`config.mk`:
```
export PLATFORM = asap7
export DESIGN_NAME = clk_period_mon
export DESIGN_NICKNAME = d
export VERILOG_FILES = /design/src/rtl/clk_period_mon.sv
export SDC_FILE = /design/constraint.sdc
export NUM_CORES = 1
export LEC_CHECK = 0
export ABC_AREA = 1
export BUFFER_PORTS_ARGS = -buffer_cell BUFx2_ASAP7_75t_R
export CORE_MARGIN = 2.5
export CORE_UTILIZATION = 60
export CORNER = WC
export CTS_BUF_LIST = BUFx16f_ASAP7_75t_R
export CTS_CLUSTER_DIAMETER = 20
export DETAILED_ROUTE_END_ITERATION = 10
export PLACE_DENSITY = 0.88
export SKIP_LAST_GASP = 1
export SYNTH_ARGS = -nofsm -noshare
export SYNTH_HDL_FRONTEND = slang
export SYNTH_SLANG_ARGS = --single-unit
```
`constraint.sdc`:
```
# times in ps, capacitances in fF
create_clock -name clk -period 690 [get_ports clk]
set_input_delay 34.5 -clock clk [delete_from_list [all_inputs] [get_ports clk]]
set_output_delay 34.5 -clock clk [all_outputs]
set_load 2 [all_outputs]
```
`src/rtl/clk_period_mon.sv`:
```
// Clock-quality monitor: measures high time and period of clk_in in clk cycles, checks tolerance, tracks lock/error/timeout.
// Optional build macro CLK_MON_SYNC_EN inserts a 2-flop synchronizer ahead of the sampling register.
module clk_period_mon #(
  parameter int unsigned EXP_HIGH = 5,
  parameter int unsigned EXP_LOW  = 5,
  parameter int unsigned TOL      = 1,
  parameter int unsigned LOCK_N   = 4,
  parameter int unsigned CNT_W    = 8,
  parameter int unsigned TIMEOUT  = 200
) (
  input  logic             clk,
  input  logic             rst,
  input  logic             clk_in,
  input  logic             err_clr,
  output logic [CNT_W-1:0] high_len,
  output logic [CNT_W-1:0] period,
  output logic             meas_valid,
  output logic             locked,
  output logic             err,
  output logic             timeout
);

  localparam int unsigned LOCK_W = $clog2(LOCK_N + 1);
  localparam logic [CNT_W-1:0]  EXP_H  = CNT_W'(EXP_HIGH);
  localparam logic [CNT_W-1:0]  EXP_L  = CNT_W'(EXP_LOW);
  localparam logic [CNT_W-1:0]  TOL_V  = CNT_W'(TOL);
  localparam logic [CNT_W-1:0]  TO_M1  = CNT_W'(TIMEOUT - 1);
  localparam logic [CNT_W-1:0]  ONE    = CNT_W'(1);
  localparam logic [LOCK_W-1:0] LOCK_V = LOCK_W'(LOCK_N);

  typedef enum logic [1:0] {ST_IDLE, ST_HIGH, ST_LOW} state_t;

  state_t             r_state, w_next_state;
  logic               w_sample;
  logic               r_s, r_s_d;
  logic               w_rise, w_fall;
  logic [CNT_W-1:0]   r_hcnt, r_lcnt;
  logic [LOCK_W-1:0]  r_lock_cnt;
  logic [CNT_W-1:0]   r_high_len, r_period;
  logic               r_meas_valid, r_err, r_timeout;
  logic               w_publish, w_h_to, w_l_to, w_to_hit, w_good, w_bad;
  logic [CNT_W-1:0]   w_hdiff, w_ldiff;
  logic [CNT_W:0]     w_sum;
  logic [CNT_W-1:0]   w_period_sat;

`ifdef CLK_MON_SYNC_EN
  logic [1:0] r_sync;
  always_ff @(posedge clk or negedge rst) begin
    if (!rst) r_sync <= '0;
    else      r_sync <= {r_sync[0], clk_in};
  end
  assign w_sample = r_sync[1];
`else
  assign w_sample = clk_in;
`endif

  // NOTE: sequential state uses non-blocking assignments so every flop samples pre-edge values.
  always_ff @(posedge clk or negedge rst) begin
    if (!rst) begin
      r_s   <= 1'b0;
      r_s_d <= 1'b0;
    end else begin
      r_s   <= w_sample;
      r_s_d <= r_s;
    end
  end

  assign w_rise = r_s & ~r_s_d;
  assign w_fall = ~r_s & r_s_d;

  always_ff @(posedge clk or negedge rst) begin
    if (!rst) r_state <= ST_IDLE;
    else      r_state <= w_next_state;
  end

  // NOTE: default assignment first so no path through the case leaves the signal unassigned (latch).
  always_comb begin
    w_next_state = r_state;
    case (r_state)
      ST_IDLE: if (w_rise) w_next_state = ST_HIGH;
      ST_HIGH: if (w_h_to) w_next_state = ST_IDLE;
               else if (w_fall) w_next_state = ST_LOW;
      ST_LOW:  if (w_l_to) w_next_state = ST_IDLE;
               else if (w_rise) w_next_state = ST_HIGH;
      default: w_next_state = ST_IDLE;
    endcase
  end

  always_comb begin
    w_h_to    = (r_state == ST_HIGH) && r_s && (r_hcnt == TO_M1);
    w_l_to    = (r_state == ST_LOW) && !r_s && (r_lcnt == TO_M1);
    w_to_hit  = w_h_to | w_l_to;
    w_publish = (r_state == ST_LOW) && w_rise;
    w_hdiff   = (r_hcnt >= EXP_H) ? (r_hcnt - EXP_H) : (EXP_H - r_hcnt);
    w_ldiff   = (r_lcnt >= EXP_L) ? (r_lcnt - EXP_L) : (EXP_L - r_lcnt);
    w_good    = (w_hdiff <= TOL_V) && (w_ldiff <= TOL_V);
    w_bad     = w_publish && !w_good;
    w_sum     = {1'b0, r_hcnt} + {1'b0, r_lcnt};
    w_period_sat = w_sum[CNT_W] ? '1 : w_sum[CNT_W-1:0];
  end

  // The rise and fall cycles themselves count toward the phase they start.
  always_ff @(posedge clk or negedge rst) begin
    if (!rst) begin
      r_hcnt <= '0;
      r_lcnt <= '0;
    end else begin
      case (r_state)
        ST_IDLE: begin
          r_hcnt <= w_rise ? ONE : '0;
          r_lcnt <= '0;
        end
        ST_HIGH: begin
          if (w_h_to) begin
            r_hcnt <= '0;
            r_lcnt <= '0;
          end else if (r_s) r_hcnt <= r_hcnt + ONE;
          else              r_lcnt <= r_lcnt + ONE;
        end
        ST_LOW: begin
          if (w_rise) begin
            r_hcnt <= ONE;
            r_lcnt <= '0;
          end else if (w_l_to) begin
            r_hcnt <= '0;
            r_lcnt <= '0;
          end else r_lcnt <= r_lcnt + ONE;
        end
        default: begin
          r_hcnt <= '0;
          r_lcnt <= '0;
        end
      endcase
    end
  end

  always_ff @(posedge clk or negedge rst) begin
    if (!rst) begin
      r_high_len   <= '0;
      r_period     <= '0;
      r_meas_valid <= 1'b0;
      r_timeout    <= 1'b0;
      r_lock_cnt   <= '0;
      r_err        <= 1'b0;
    end else begin
      r_meas_valid <= w_publish;
      r_timeout    <= w_to_hit;
      if (w_publish) begin
        r_high_len <= r_hcnt;
        r_period   <= w_period_sat;
      end
      if (w_to_hit || w_bad)                 r_lock_cnt <= '0;
      else if (w_publish && r_lock_cnt != LOCK_V) r_lock_cnt <= r_lock_cnt + 1'b1;
      // A new error outranks a coincident clear.
      if (w_to_hit || w_bad) r_err <= 1'b1;
      else if (err_clr)      r_err <= 1'b0;
    end
  end

  assign high_len   = r_high_len;
  assign period     = r_period;
  assign meas_valid = r_meas_valid;
  assign timeout    = r_timeout;
  assign err        = r_err;
  assign locked     = (r_lock_cnt == LOCK_V);

endmodule

```
==> results of run 1 <==
## kinds of logic after synthesis
group	count (synthesis)	synth area share
adders and majority gates	4	0.0172
xor gates and xnor gates	12	0.0405
buffers and inverters	73	0.113
other	1	0.000921
and+or+nand+nor	152	0.331
AOI/OAI and AO/OA	68	0.162
DFF	42	0.335
## worst paths after layout
path | slack, ps | endpoint | start
worst max-delay path | 75 | period[2]$_DFFE_PN0P_ | r_lcnt[1]$_DFFE_PN0P_
worst min-delay path | 0.5 | r_hcnt[5]$_DFFE_PN0P_ | rst
min in group clk | 7 | r_s$_DFF_PN0_ | clk_in
max in group asynchronous | 543 | r_lcnt[5]$_DFFE_PN0P_ | rst
worst max register to register | 75 | period[2]$_DFFE_PN0P_ | r_lcnt[1]$_DFFE_PN0P_
worst min register to register | 83 | period[2]$_DFFE_PN0P_ | period[2]$_DFFE_PN0P_
## critical path: cells and delay by family (launching register included)
kind / cells / cell delay [ps]
flops: 1 / 136
fa+ha+maj: 3 / 165
compound gates: 4 / 143
buf+inv: 1 / 38
simple gates: 3 / 96
## layer usage
layer  vias up  part of all wire  track usage
M2        1722              0.38        0.118
M7           -                 0            0
M5           0             0.025       0.0143
M3         142              0.51        0.115
M4          20             0.077       0.0140
M6           0                 0            0
M1        1179                 -            -
## per-stage QoR
stage | hold slack (ps) | setup WS (ps) | instances | instance area [um2]
after floorplan | 6.25 | 45.2 | 393 | 49.3
after global placement | 41.5 | 90.7 | 468 | 50.6
after detailed placement | 41.5 | 81.4 | 468 | 50.6
after CTS | 3.09 | 75.9 | 477 | 52.4
after global routing | 3.75 | 55.8 | 477 | 52.4
final | 0.482 | 75.5 | 477 | 52.4
## what timing repair did
item | in CTS | in global routing
hold endpoints to repair | 1 | 0
hold buffers | 1 | 0
endpoints found under the setup margin | 0 | 0
## layout by cell type, fill, tap and decap left out, types with 14 or more instances in the layout
cell type	Yosys	layout
BUFx2_ASAP7_75t_R	4	30
AO21x1_ASAP7_75t_R	22	22
AOI21x1_ASAP7_75t_R	17	17
AND2x2_ASAP7_75t_R	15	15
OAI21x1_ASAP7_75t_R	14	14
INVx1_ASAP7_75t_R	46	46
AND3x1_ASAP7_75t_R	15	15
DFFASRHQNx1_ASAP7_75t_R	42	42
NAND2x1_ASAP7_75t_R	30	30
TIEHIx1_ASAP7_75t_R	1	42
NOR2x1_ASAP7_75t_R	45	45
## registers in the layout (all words and copies together), names as in the netlist
name / cells
high_len: 8
period: 8
r_hcnt: 8
r_lcnt: 8
r_lock_cnt: 3
r_state: 2
err: 1
meas_valid: 1
r_s: 1
r_s_d: 1
timeout: 1
## power groups by stage
| stage | logic [mW] | registers, mW | clock network [mW] |
|---|---|---|---|
| final | 0.0952 | 0.0689 | 0.0630 |
| after global routing | 0.101 | 0.0698 | 0.0662 |
| after CTS | 0.0959 | 0.0690 | 0.0638 |
| after detailed placement | 0.0953 | 0.0697 | 0 |
| after global placement | 0.0940 | 0.0693 | 0 |
| after floorplan | 0.0875 | 0.0678 | 0 |
## area by class of cell
| class | count | area [um2] | share of cell area |
|---|---|---|---|
| Clock buffer | 5 | 1.60 | 0.0306 |
| Clock inverter | 3 | 0.204 | 0.00389 |
| Inverter | 55 | 2.67 | 0.0509 |
| Multi-Input combinational cell | 236 | 26.2 | 0.499 |
| Sequential cell | 42 | 15.9 | 0.304 |
| Tap cell | 64 | 1.87 | 0.0356 |
| Tie cell | 42 | 1.84 | 0.0350 |
| Timing Repair Buffer | 30 | 2.19 | 0.0417 |
==> results summary, run 1 <==
The flow ran to the end, and the final reports show no timing, DRC or antenna violations. Setup repair after global routing left no endpoint under its margin. The number of nets in the finished design came out at 420. For this design, the slowest cell found on the critical path is DFFASRHQNx1_ASAP7_75t_R. Among all cell types in the netlist, the one instantiated most often is INVx1_ASAP7_75t_R. The proportion of synthesized flip-flops having asynchronous set or reset came out at 1.00. The class of the most critical hold timing path is in -> async. The fraction of the core area covered by cells at the end of the flow came out at 0.685. The fill cell total of the finished layout is 411.

The number of distinct standard cells referenced by the synthesized netlist is 45. The top-area cell type share of the netlist area came out at 0.335. The overall die height is 13.9 um. The maximum count of clock buffers along a single path came out at 2. The worst setup path is captured at a flip-flop. Adding up every negative setup slack in the final design gives 0 ps. The final route contains just over 3000 vias. The post-route antenna net violation count is 0.

The sequential-to-total area share from yosys stat is 0.335. The number of vias per cell is 6.42. The leakage dissipation came out at 603 nW. The share of total power dissipated in the clock network is 0.277. The count of input and output buffers is 23. The M4 routed wirelength is about 65 um.

The site row count came out at 32. The number of gates resized after CTS came out at 0. The placeable core area came out at 76.5 um2. The peak supply drop is 1440 uV. The final critical delay including setup and external delays is 615 ps. The DRC violation count after routing came out at 0.

The share of power burned in combinational logic came out at 0.419. The hold violation count in the final report is 0. The total inserted antenna cells is 0. TritonCTS built the clock tree.

The final count of pins violating max slew was 0. The data required time of the critical path came out at 712 ps. The H-tree generated during clock tree synthesis spans 2 levels.

The number of DRC markers in iteration 0 came out at 47. Sorting the synthesized cells by area gives the leading types as DFFASRHQNx1_ASAP7_75t_R (34%), NOR2x1_ASAP7_75t_R (8.3%), NAND2x1_ASAP7_75t_R (5.5%), INVx1_ASAP7_75t_R (4.2%), AOI21x1_ASAP7_75t_R (4.2%). The overall die area is 193 um2. The post-synthesis instance area is 47.5 um2.

The number of setup buffers added after CTS is 0. The worst-path maximum fanout is 7. The final setup violation count came out at 0. The predominant post-synthesis flop cell is DFFASRHQNx1_ASAP7_75t_R.

24 I/O pins were placed. The overall die width is 13.9 um. The sequential share of power came out at 0.303. The CTS sink count is 42. After detailed routing, the average wire length per cell comes to 1.77 um. The worst setup path is launched from a flip-flop.

The initial utilization of the core area, before any placement, comes to 0.621. The fmax is approximately 1.6 GHz. The final clock skew is roughly 3.5 ps. The largest incremental delay on the critical path is between 100 and 150 ps. The transition at the pin with the smallest max-transition slack came out at approximately 200 ps. The number of global-route vias before repair is 2840.

The clock-pin slew reported for the worst setup and hold paths after clock tree synthesis came out at between 15 and 20 ps. The power density of the placed cells came out at approximately 4300 nW/um2. The number of optimization iterations in the first detailed-route pass is 4. For this run, the total global-route usage over all layers was measured as 0.0542.

The clock reaches the later pin of the worst-skew pair after between 50 and 60 ps. The total power draw came out at roughly 0.23 mW. The setup path with the least slack is of type reg -> reg.

By count the netlist is led by INVx1_ASAP7_75t_R (46), NOR2x1_ASAP7_75t_R (45), DFFASRHQNx1_ASAP7_75t_R (42). For this run, the number of Yosys warnings is 1. The remaining global-route overflow is 0. The congestion estimate from routability-driven global placement came to 0.593.

The max-capacitance violation count is 0. The global-route wire length before repair came out at 1390 um. In this run the power spent charging and discharging nets is about 0.088 mW.

In this run the tightest slew margin relative to its limit is 0.367. The signal on the critical path passes through FAx1 > FAx1 > FAx1 > INVx1 > AO21x1 > AO21x1 > NOR2x1 > OR3x1 > NAND2x1 > AO21x1 > OAI21x1. For the worst setup path, the data arrival time is approximately 640 ps. The fraction of final layout cells with drive strength greater than 1 came out at 0.254. The cell count after synthesis came out at 352. The maximum number of pins on one net before global-route repair is 24. The cell type with the highest aggregate area in the netlist is DFFASRHQNx1_ASAP7_75t_R.

The cell-internal power came out at ~0.14 mW. The clock root buffer master is BUFx16f_ASAP7_75t_R. The clock buffer count from CTS is 5. The synthesized area per cell is ~0.13 um2. The HPWL after detailed placement came out at ~670 um.

The area growth from synthesis to layout is 10.4%. Of the total power, the share spent switching nets is 0.387. The routed length on M2 came out at 321 um. The M3 wire length came out at around 430 um.

The worst-case reg-to-reg path depth is 11. The register bit count reported by yosys came out at 42. The post-route clock period utilization came out at 0.891. The detailed-route wire length is ~840 um.
(Power assumes the default switching activity.)
==> run 2: changes to the inputs <==
Settings changed: CAP_MARGIN from default to 0, CORE_MARGIN 2.5 to 1, PLACE_DENSITY 0.88 to 0.86.
==> run 2 against run 1 <==
Clock power is essentially flat. Critical path depth unchanged. Sequential power is essentially flat. Critical endpoint unchanged. Via count is 1.5% lower. Largest cell class unchanged. Fmax is 1.1% lower.
==> results summary, run 2 (synthesis gave the netlist of run 1 again) <==
The flow ran to the end, and the final reports show no timing, DRC or antenna violations. The library cells used most frequently in the layout, excluding fill and tap cells, are INVx1_ASAP7_75t_R (46), NOR2x1_ASAP7_75t_R (45), DFFASRHQNx1_ASAP7_75t_R (42), TIEHIx1_ASAP7_75t_R (42). Including well taps, the total number of placed cells is 468. The post-route clock period utilization is 0.900. The clock latency at the later pin of the worst-skew pair is 56 ps. In the final layout, the share of cells above drive strength 1 is 0.254. The weighted congestion reported at the end of routability-driven placement is 0.592. The worst-case reg-to-reg path depth came out at 11. The critical path is of the reg -> reg type. Summing all multi-input logic gate instances after layout gives 26.2 um2.

Setup repair after global routing left no endpoint under its margin. The count of input and output buffers came out at 23. The overall die area came out at 119 um2. After detailed placement, the total cell area comes to about 50 um2.

For this run, the number of standard cells in the final layout without fillers is 477. The worst-path maximum fanout came out at 7. Of the total power, the share spent switching nets is 0.384. The number of top-level pins is 24. The critical path data arrival time came out at 644 ps. The leakage dissipation is about 600 nW.

The effective utilization at floorplan came out at 0.621. Dividing total power by cell area gives a power density of 4310 nW/um2. The DRC violation count after routing is 0. The average routed wire per standard cell is 1.65 um. The worst register-to-register path has a setup slack of 69 ps. The M3 wire length came out at 419 um. The data required time of the critical path is 713 ps. In the global route stage, overall resource usage came out at 0.0841. After detailed routing, no signal wire sits above M5. Of the total power, registers draw 0.305. The overall die width came out at 10.9 um. The footprint of the flip-flops and latches came out at 15.9 um2. The first detailed-routing pass ran for 3 iterations. The tool flagged a number of max-cap violations equal to 0. The final count of pins violating max slew came out at 0. The routed length on M2 is 281 um. After routing the design area is 52.4 um2. The CTS sink count came out at 42.

The global-route wire length before repair is ~1300 um. CTS built an H-tree with a depth of 2. The number of antenna diodes in the final layout is 0. The share of total power dissipated in the clock network is 0.278. The worst slew slack as a fraction of its limit is 0.385. The floorplan step set the die height to 10.9 um.

The layout overhead on the synthesized area came out at 10.4%. The beginning of the critical path is r_lcnt[1]$_DFFE_PN0P_. The maximum number of pins on one net before global-route repair came out at 24. The clock-pin slew reported for the worst setup and hold paths after clock tree synthesis came out at 16 ps. The clock root buffer master is BUFx16f_ASAP7_75t_R. The detailed-route wire length is 787 um.

The peak supply drop is 1730 uV. The internal portion of the total power is 0.138 mW. The final clock skew is 4.07 ps.

The placeable core area is 76.5 um2. The worst setup path is launched from a flip-flop. The CTS tree is built.

Summed over all nets, the switching power comes to between 0.08 and 0.09 mW. The site row count is 32. After the last flow step, the layout net total stands at 420. The path class of the tightest hold or removal check is in -> async.

The detailed router finished its first iteration with roughly 110 violations. The total overflow left after global routing is 0. After routing, the total negative slack on setup checks comes to 0 ps. The final setup violation count came out at 0. The share of power burned in combinational logic came out at 0.417. The worst register-to-register path begins at r_lcnt[1]$_DFFE_PN0P_. After clock tree synthesis, the setup repair step added 0 buffers. STA classifies the critical path endpoint as a flip-flop. The number of global-route vias before repair is 2893. TritonCTS created 5 clock buffers.

The hold violation count in the final report came out at 0. The post-route antenna net violation count is 0. The library cell used most frequently in the layout, excluding fill and tap cells, is INVx1_ASAP7_75t_R. The worst register-to-register path ends at period[2]$_DFFE_PN0P_.

The final critical delay including setup and external delays came out at 621 ps. Detailed placement ended at an HPWL of roughly 640 um. The most critical setup path has its endpoint at period[2]$_DFFE_PN0P_. In the detailed route, the total length drawn on M4 is about 70 um. The fmax came out at 1.61 GHz. The fill cell total of the finished layout came out at 403. In the routed layout, each cell is associated on average with a via count of 6.32. The via count came out at 3017. The transition at the pin with the smallest max-transition slack is slightly below 200 ps. The maximum count of clock buffers along a single path is 2.
==> run 2: cell types whose count changed in the layout (fill, tap and decap cells not counted) <==
cell	delta
INVx3_ASAP7_75t_R	+1
INVx4_ASAP7_75t_R	-1
==> run 2: worst min path at each step <==
stage | start | end | slack, ps
final | rst | high_len[2]$_DFFE_PN0P_ | 2
after detailed placement | clk_in | r_s$_DFF_PN0_ | 42
after global routing | rst | high_len[3]$_DFFE_PN0P_ | 4
after global placement | clk_in | r_s$_DFF_PN0_ | 42
after floorplan | rst | err$_DFFE_PN0P_ | 6
after CTS | rst | high_len[2]$_DFFE_PN0P_ | 4
==> run 2: cell type report <==
| cell class | count | area share |
|---|---|---|
| Multi-Input combinational cell | 236 | 0.499 |
| Sequential cell | 42 | 0.304 |
| Inverter | 55 | 0.0509 |
| Timing Repair Buffer | 30 | 0.0417 |
| Tap cell | 64 | 0.0356 |
| Tie cell | 42 | 0.0350 |
| Clock buffer | 5 | 0.0306 |
| Clock inverter | 3 | 0.00362 |
==> run 2: worst max-delay path, stage by stage (launching register included) <==
cell and delay, ps:
DFFASRHQNx1_ASAP7_75t_R 137, FAx1_ASAP7_75t_R 71, FAx1_ASAP7_75t_R 54, FAx1_ASAP7_75t_R 44
INVx1_ASAP7_75t_R 37, AO21x1_ASAP7_75t_R 40, AO21x1_ASAP7_75t_R 39, NOR2x1_ASAP7_75t_R 23
OR3x1_ASAP7_75t_R 34, NAND2x1_ASAP7_75t_R 44, AO21x1_ASAP7_75t_R 51, OAI21x1_ASAP7_75t_R 13
==> run 2: repair_timing <==
| item | in CTS | in global routing |
|---|---|---|
| hold buffers | 1 | 0 |
| endpoints found under the hold margin | 1 | 0 |
| gates resized for setup | 0 | 0 |
==> run 2: metrics by stage <==
step / worst slack, ps / hold WS (ps) / util / power [mW]
floorplan: 45.2 / 6.25 / - / 0.155
global placement: 90.5 / 41.5 / 0.661 / 0.163
detailed placement: 74.9 / 42.0 / 0.661 / 0.164
CTS: 70.6 / 3.73 / 0.685 / 0.227
global route: 48.2 / 4.24 / 0.685 / 0.234
finish: 68.9 / 1.93 / 0.685 / 0.226
==> run 2: power by group through the flow <==
stage	registers [mW]	clock network [mW]	logic [mW]
6_report	0.0689	0.0627	0.0943
5_1_grt	0.0699	0.0643	0.0997
4_1_cts	0.0691	0.0627	0.0948
3_5_place_dp	0.0698	0	0.0944
3_3_place_gp	0.0693	0	0.0934
2_1_floorplan	0.0678	0	0.0875
==> run 2: per-layer routing <==
metal	vias to the layer above	track usage
M3	159	0.183
M2	1664	0.183
M5	0	0.0194
M4	15	0.0207
M1	1179	-
M6	0	0
M7	-	0
==> run 3: changes to the inputs <==
Settings changed: CORE_ASPECT_RATIO from default to 1.25.
Clock period 690 ps to 730 ps, I/O delays scaled along.
==> run 3 against run 2 <==
Worst hold slack improved by 7.1 ps. Non-clock buffer count rose by 1. Global-route usage is 0.49 points higher. Via count grew 0.23%. Cell count increased by 1.9%. Clock-buffer cell count stayed put. Sequential power shrank 5.5%. Largest cell class unchanged. Largest power group unchanged.
==> results summary, run 3 (synthesis gave the netlist of run 1 again) <==
The run finished with clean final reports. The weighted congestion reported at the end of routability-driven placement came out at 0.586. The overall die width came out at about 10 um. The largest individual stage delay along the critical path comes from the cell DFFASRHQNx1_ASAP7_75t_R. The worst setup path is launched from a flip-flop.

The number of cells after detailed placement came out at 476. Counting the fill cells in the layout gives 401. The transition at the pin with the smallest max-transition slack is 201 ps.

The area taken by multi-input logic gates is 26.2 um2. On the final layout, the worst clock skew is 3.31 ps. The overall die area is 119 um2. For this design the static power due to leakage is between 600 and 700 nW. From synthesis to final layout, the design area changed by 11.0%. The post-place setup slack is 119 ps. The total negative slack for setup checks came out at 0 ps. The number of nets in the finished design came out at around 420. The largest incremental delay on the critical path came out at 138 ps. Max-cap violations in this run came to 0.

The number of vias per cell came out at 6.22. The average routed wire per standard cell is ~1.6 um. The number of optimization iterations in the first detailed-route pass came out at 3.

The number of H-tree branching levels came out at 2. The detailed-route wire length is approximately 800 um. The number of top-level pins came out at 24. The power density of the placed cells is a little over 4000 nW/um2. The remaining global-route overflow came out at 0. The fmax is 1.62 GHz.

The post-route clock period utilization is 0.846. The overall die height came out at 11.9 um. Setup repair after global routing left no endpoint under its margin. The maximum count of clock buffers along a single path came out at 2.

In this run the core area contains 36 standard-cell rows. The placeable core area came out at 76.6 um2. With fillers left out, the area of the finished cells amounts to 52.7 um2. The fraction of final layout cells with drive strength greater than 1 came out at 0.254.

The final count of pins violating max slew came out at 0. The count of buffering cells on the critical path with inverters included is 1. The worst hold path belongs to the class in -> reg. The library cell used most frequently in the layout, excluding fill and tap cells, is INVx1_ASAP7_75t_R. The minimum setup slack in the final design came out at 113 ps.

Entering global routing, the biggest net connects 28 pins. The DRC violation count after routing came out at 0. The post-CTS setup repair buffer count came out at 0. The kind of cell with the highest combined delay on the critical path is adder cells.

Traced cell by cell, the critical path runs through FAx1 > FAx1 > FAx1 > INVx1 > AO21x1 > AO21x1 > NOR2x1 > OR3x1 > NAND2x1 > AO21x1 > OAI21x1. The HPWL after detailed placement is 636 um. The setup path with the least slack is of type reg -> reg. Clock latency on the worst-skew pair, taken at its later pin, is 56 ps. Across all hold checks on the routed design, the worst slack comes to 9.06 ps. The critical path data arrival time is 639 ps.

The worst-path maximum fanout came out at 7. Across all layers, the routed design uses 3024 vias. The data required time of the critical path came out at 752 ps. The total inserted antenna cells came out at 0. The global-route wire length before repair came out at 1350 um. Clock-pin slew was measured on the worst setup and hold paths at between 15 and 20 ps. The final critical delay including setup and external delays came out at 617 ps.

The peak supply drop came out at 1870 uV. The post-route antenna net violation count is 0. The number of DRC markers in iteration 0 came out at 57. The instance area after placement came out at 50.8 um2.

The worst slew slack as a fraction of its limit came out at 0.371. The number of standard cells in the final layout excluding fillers is 486. The hold violation count in the final report is 0. The number of global-route vias before repair is 2947.

The footprint of the flip-flops and latches is approximately 16 um2. The worst setup path is captured at a flip-flop. Setup violations remaining at the end of the flow were counted as 0. TritonCTS built the clock tree. The tree is rooted in a BUFx16f_ASAP7_75t_R.

In the layout the commonest cells are INVx1_ASAP7_75t_R (47), NOR2x1_ASAP7_75t_R (45), DFFASRHQNx1_ASAP7_75t_R (42), TIEHIx1_ASAP7_75t_R (42), BUFx2_ASAP7_75t_R (31). The count of input and output buffers came out at 23. The all-layer global routing usage is 0.0890. The effective utilization at floorplan is 0.620. The register-to-register setup slack came out at 113 ps. The clock buffer count from CTS came out at 5. The CTS sink count is 42.
run 3: worst reg2reg max path, stage by stage, from the launching register on:
cell and delay, ps:
DFFASRHQNx1_ASAP7_75t_R 138, FAx1_ASAP7_75t_R 71, FAx1_ASAP7_75t_R 53, FAx1_ASAP7_75t_R 43, INVx1_ASAP7_75t_R 37, AO21x1_ASAP7_75t_R 39, AO21x1_ASAP7_75t_R 38, NOR2x1_ASAP7_75t_R 21
OR3x1_ASAP7_75t_R 33, NAND2x1_ASAP7_75t_R 44, AO21x1_ASAP7_75t_R 52, OAI21x1_ASAP7_75t_R 14
run 3: power by group:
part,internal (mW),leakage (nW),switching (mW)
clock network,0.0376,37.1,0.0207
registers,0.0557,84.9,0.00929
logic,0.0373,481,0.0520
total,0.131,603,0.0820
run 3: path summary, 6_finish.rpt:
kind | from | to | cells after the start
worst max-delay path | r_lcnt[1]$_DFFE_PN0P_ | period[2]$_DFFE_PN0P_ | 11
worst min-delay path | clk_in | r_s$_DFF_PN0_ | 2
worst max register to register | r_lcnt[1]$_DFFE_PN0P_ | period[2]$_DFFE_PN0P_ | 11
worst min register to register | period[2]$_DFFE_PN0P_ | period[2]$_DFFE_PN0P_ | 1
max in group asynchronous | rst | r_hcnt[2]$_DFFE_PN0P_ | 3
min in group asynchronous | rst | r_lcnt[7]$_DFFE_PN0P_ | 2
run 3: final cells by class:
cell class,count,share of cell area
Clock buffer,5,0.0304
Clock inverter,3,0.00304
Inverter,55,0.0506
Multi-Input combinational cell,236,0.496
Sequential cell,42,0.302
Tap cell,72,0.0398
Tie cell,42,0.0349
Timing Repair Buffer,31,0.0429
run 3: what timing repair did:
| item | CTS | global route |
|---|---|---|
| resized for setup | 0 | 0 |
| hold buffers | 2 | 0 |
| hold endpoints to repair | 8 | 0 |
run 3: layer usage:
metal | vias to the layer above | routed length (um) | GRT usage
M1 | 1181 | - | -
M3 | 119 | 451 | 0.208
M6 | 0 | 0 | 0
M4 | 22 | 51 | 0.0175
M5 | 0 | 22 | 0.0262
M2 | 1702 | 270 | 0.177
M7 | - | 0 | 0
run 3: metrics by stage:
step / power [mW] / util
after floorplan: 0.147 / -
after global placement: 0.154 / 0.663
after detailed placement: 0.155 / 0.663
after CTS: 0.214 / 0.688
after global routing: 0.221 / 0.688
final: 0.213 / 0.688
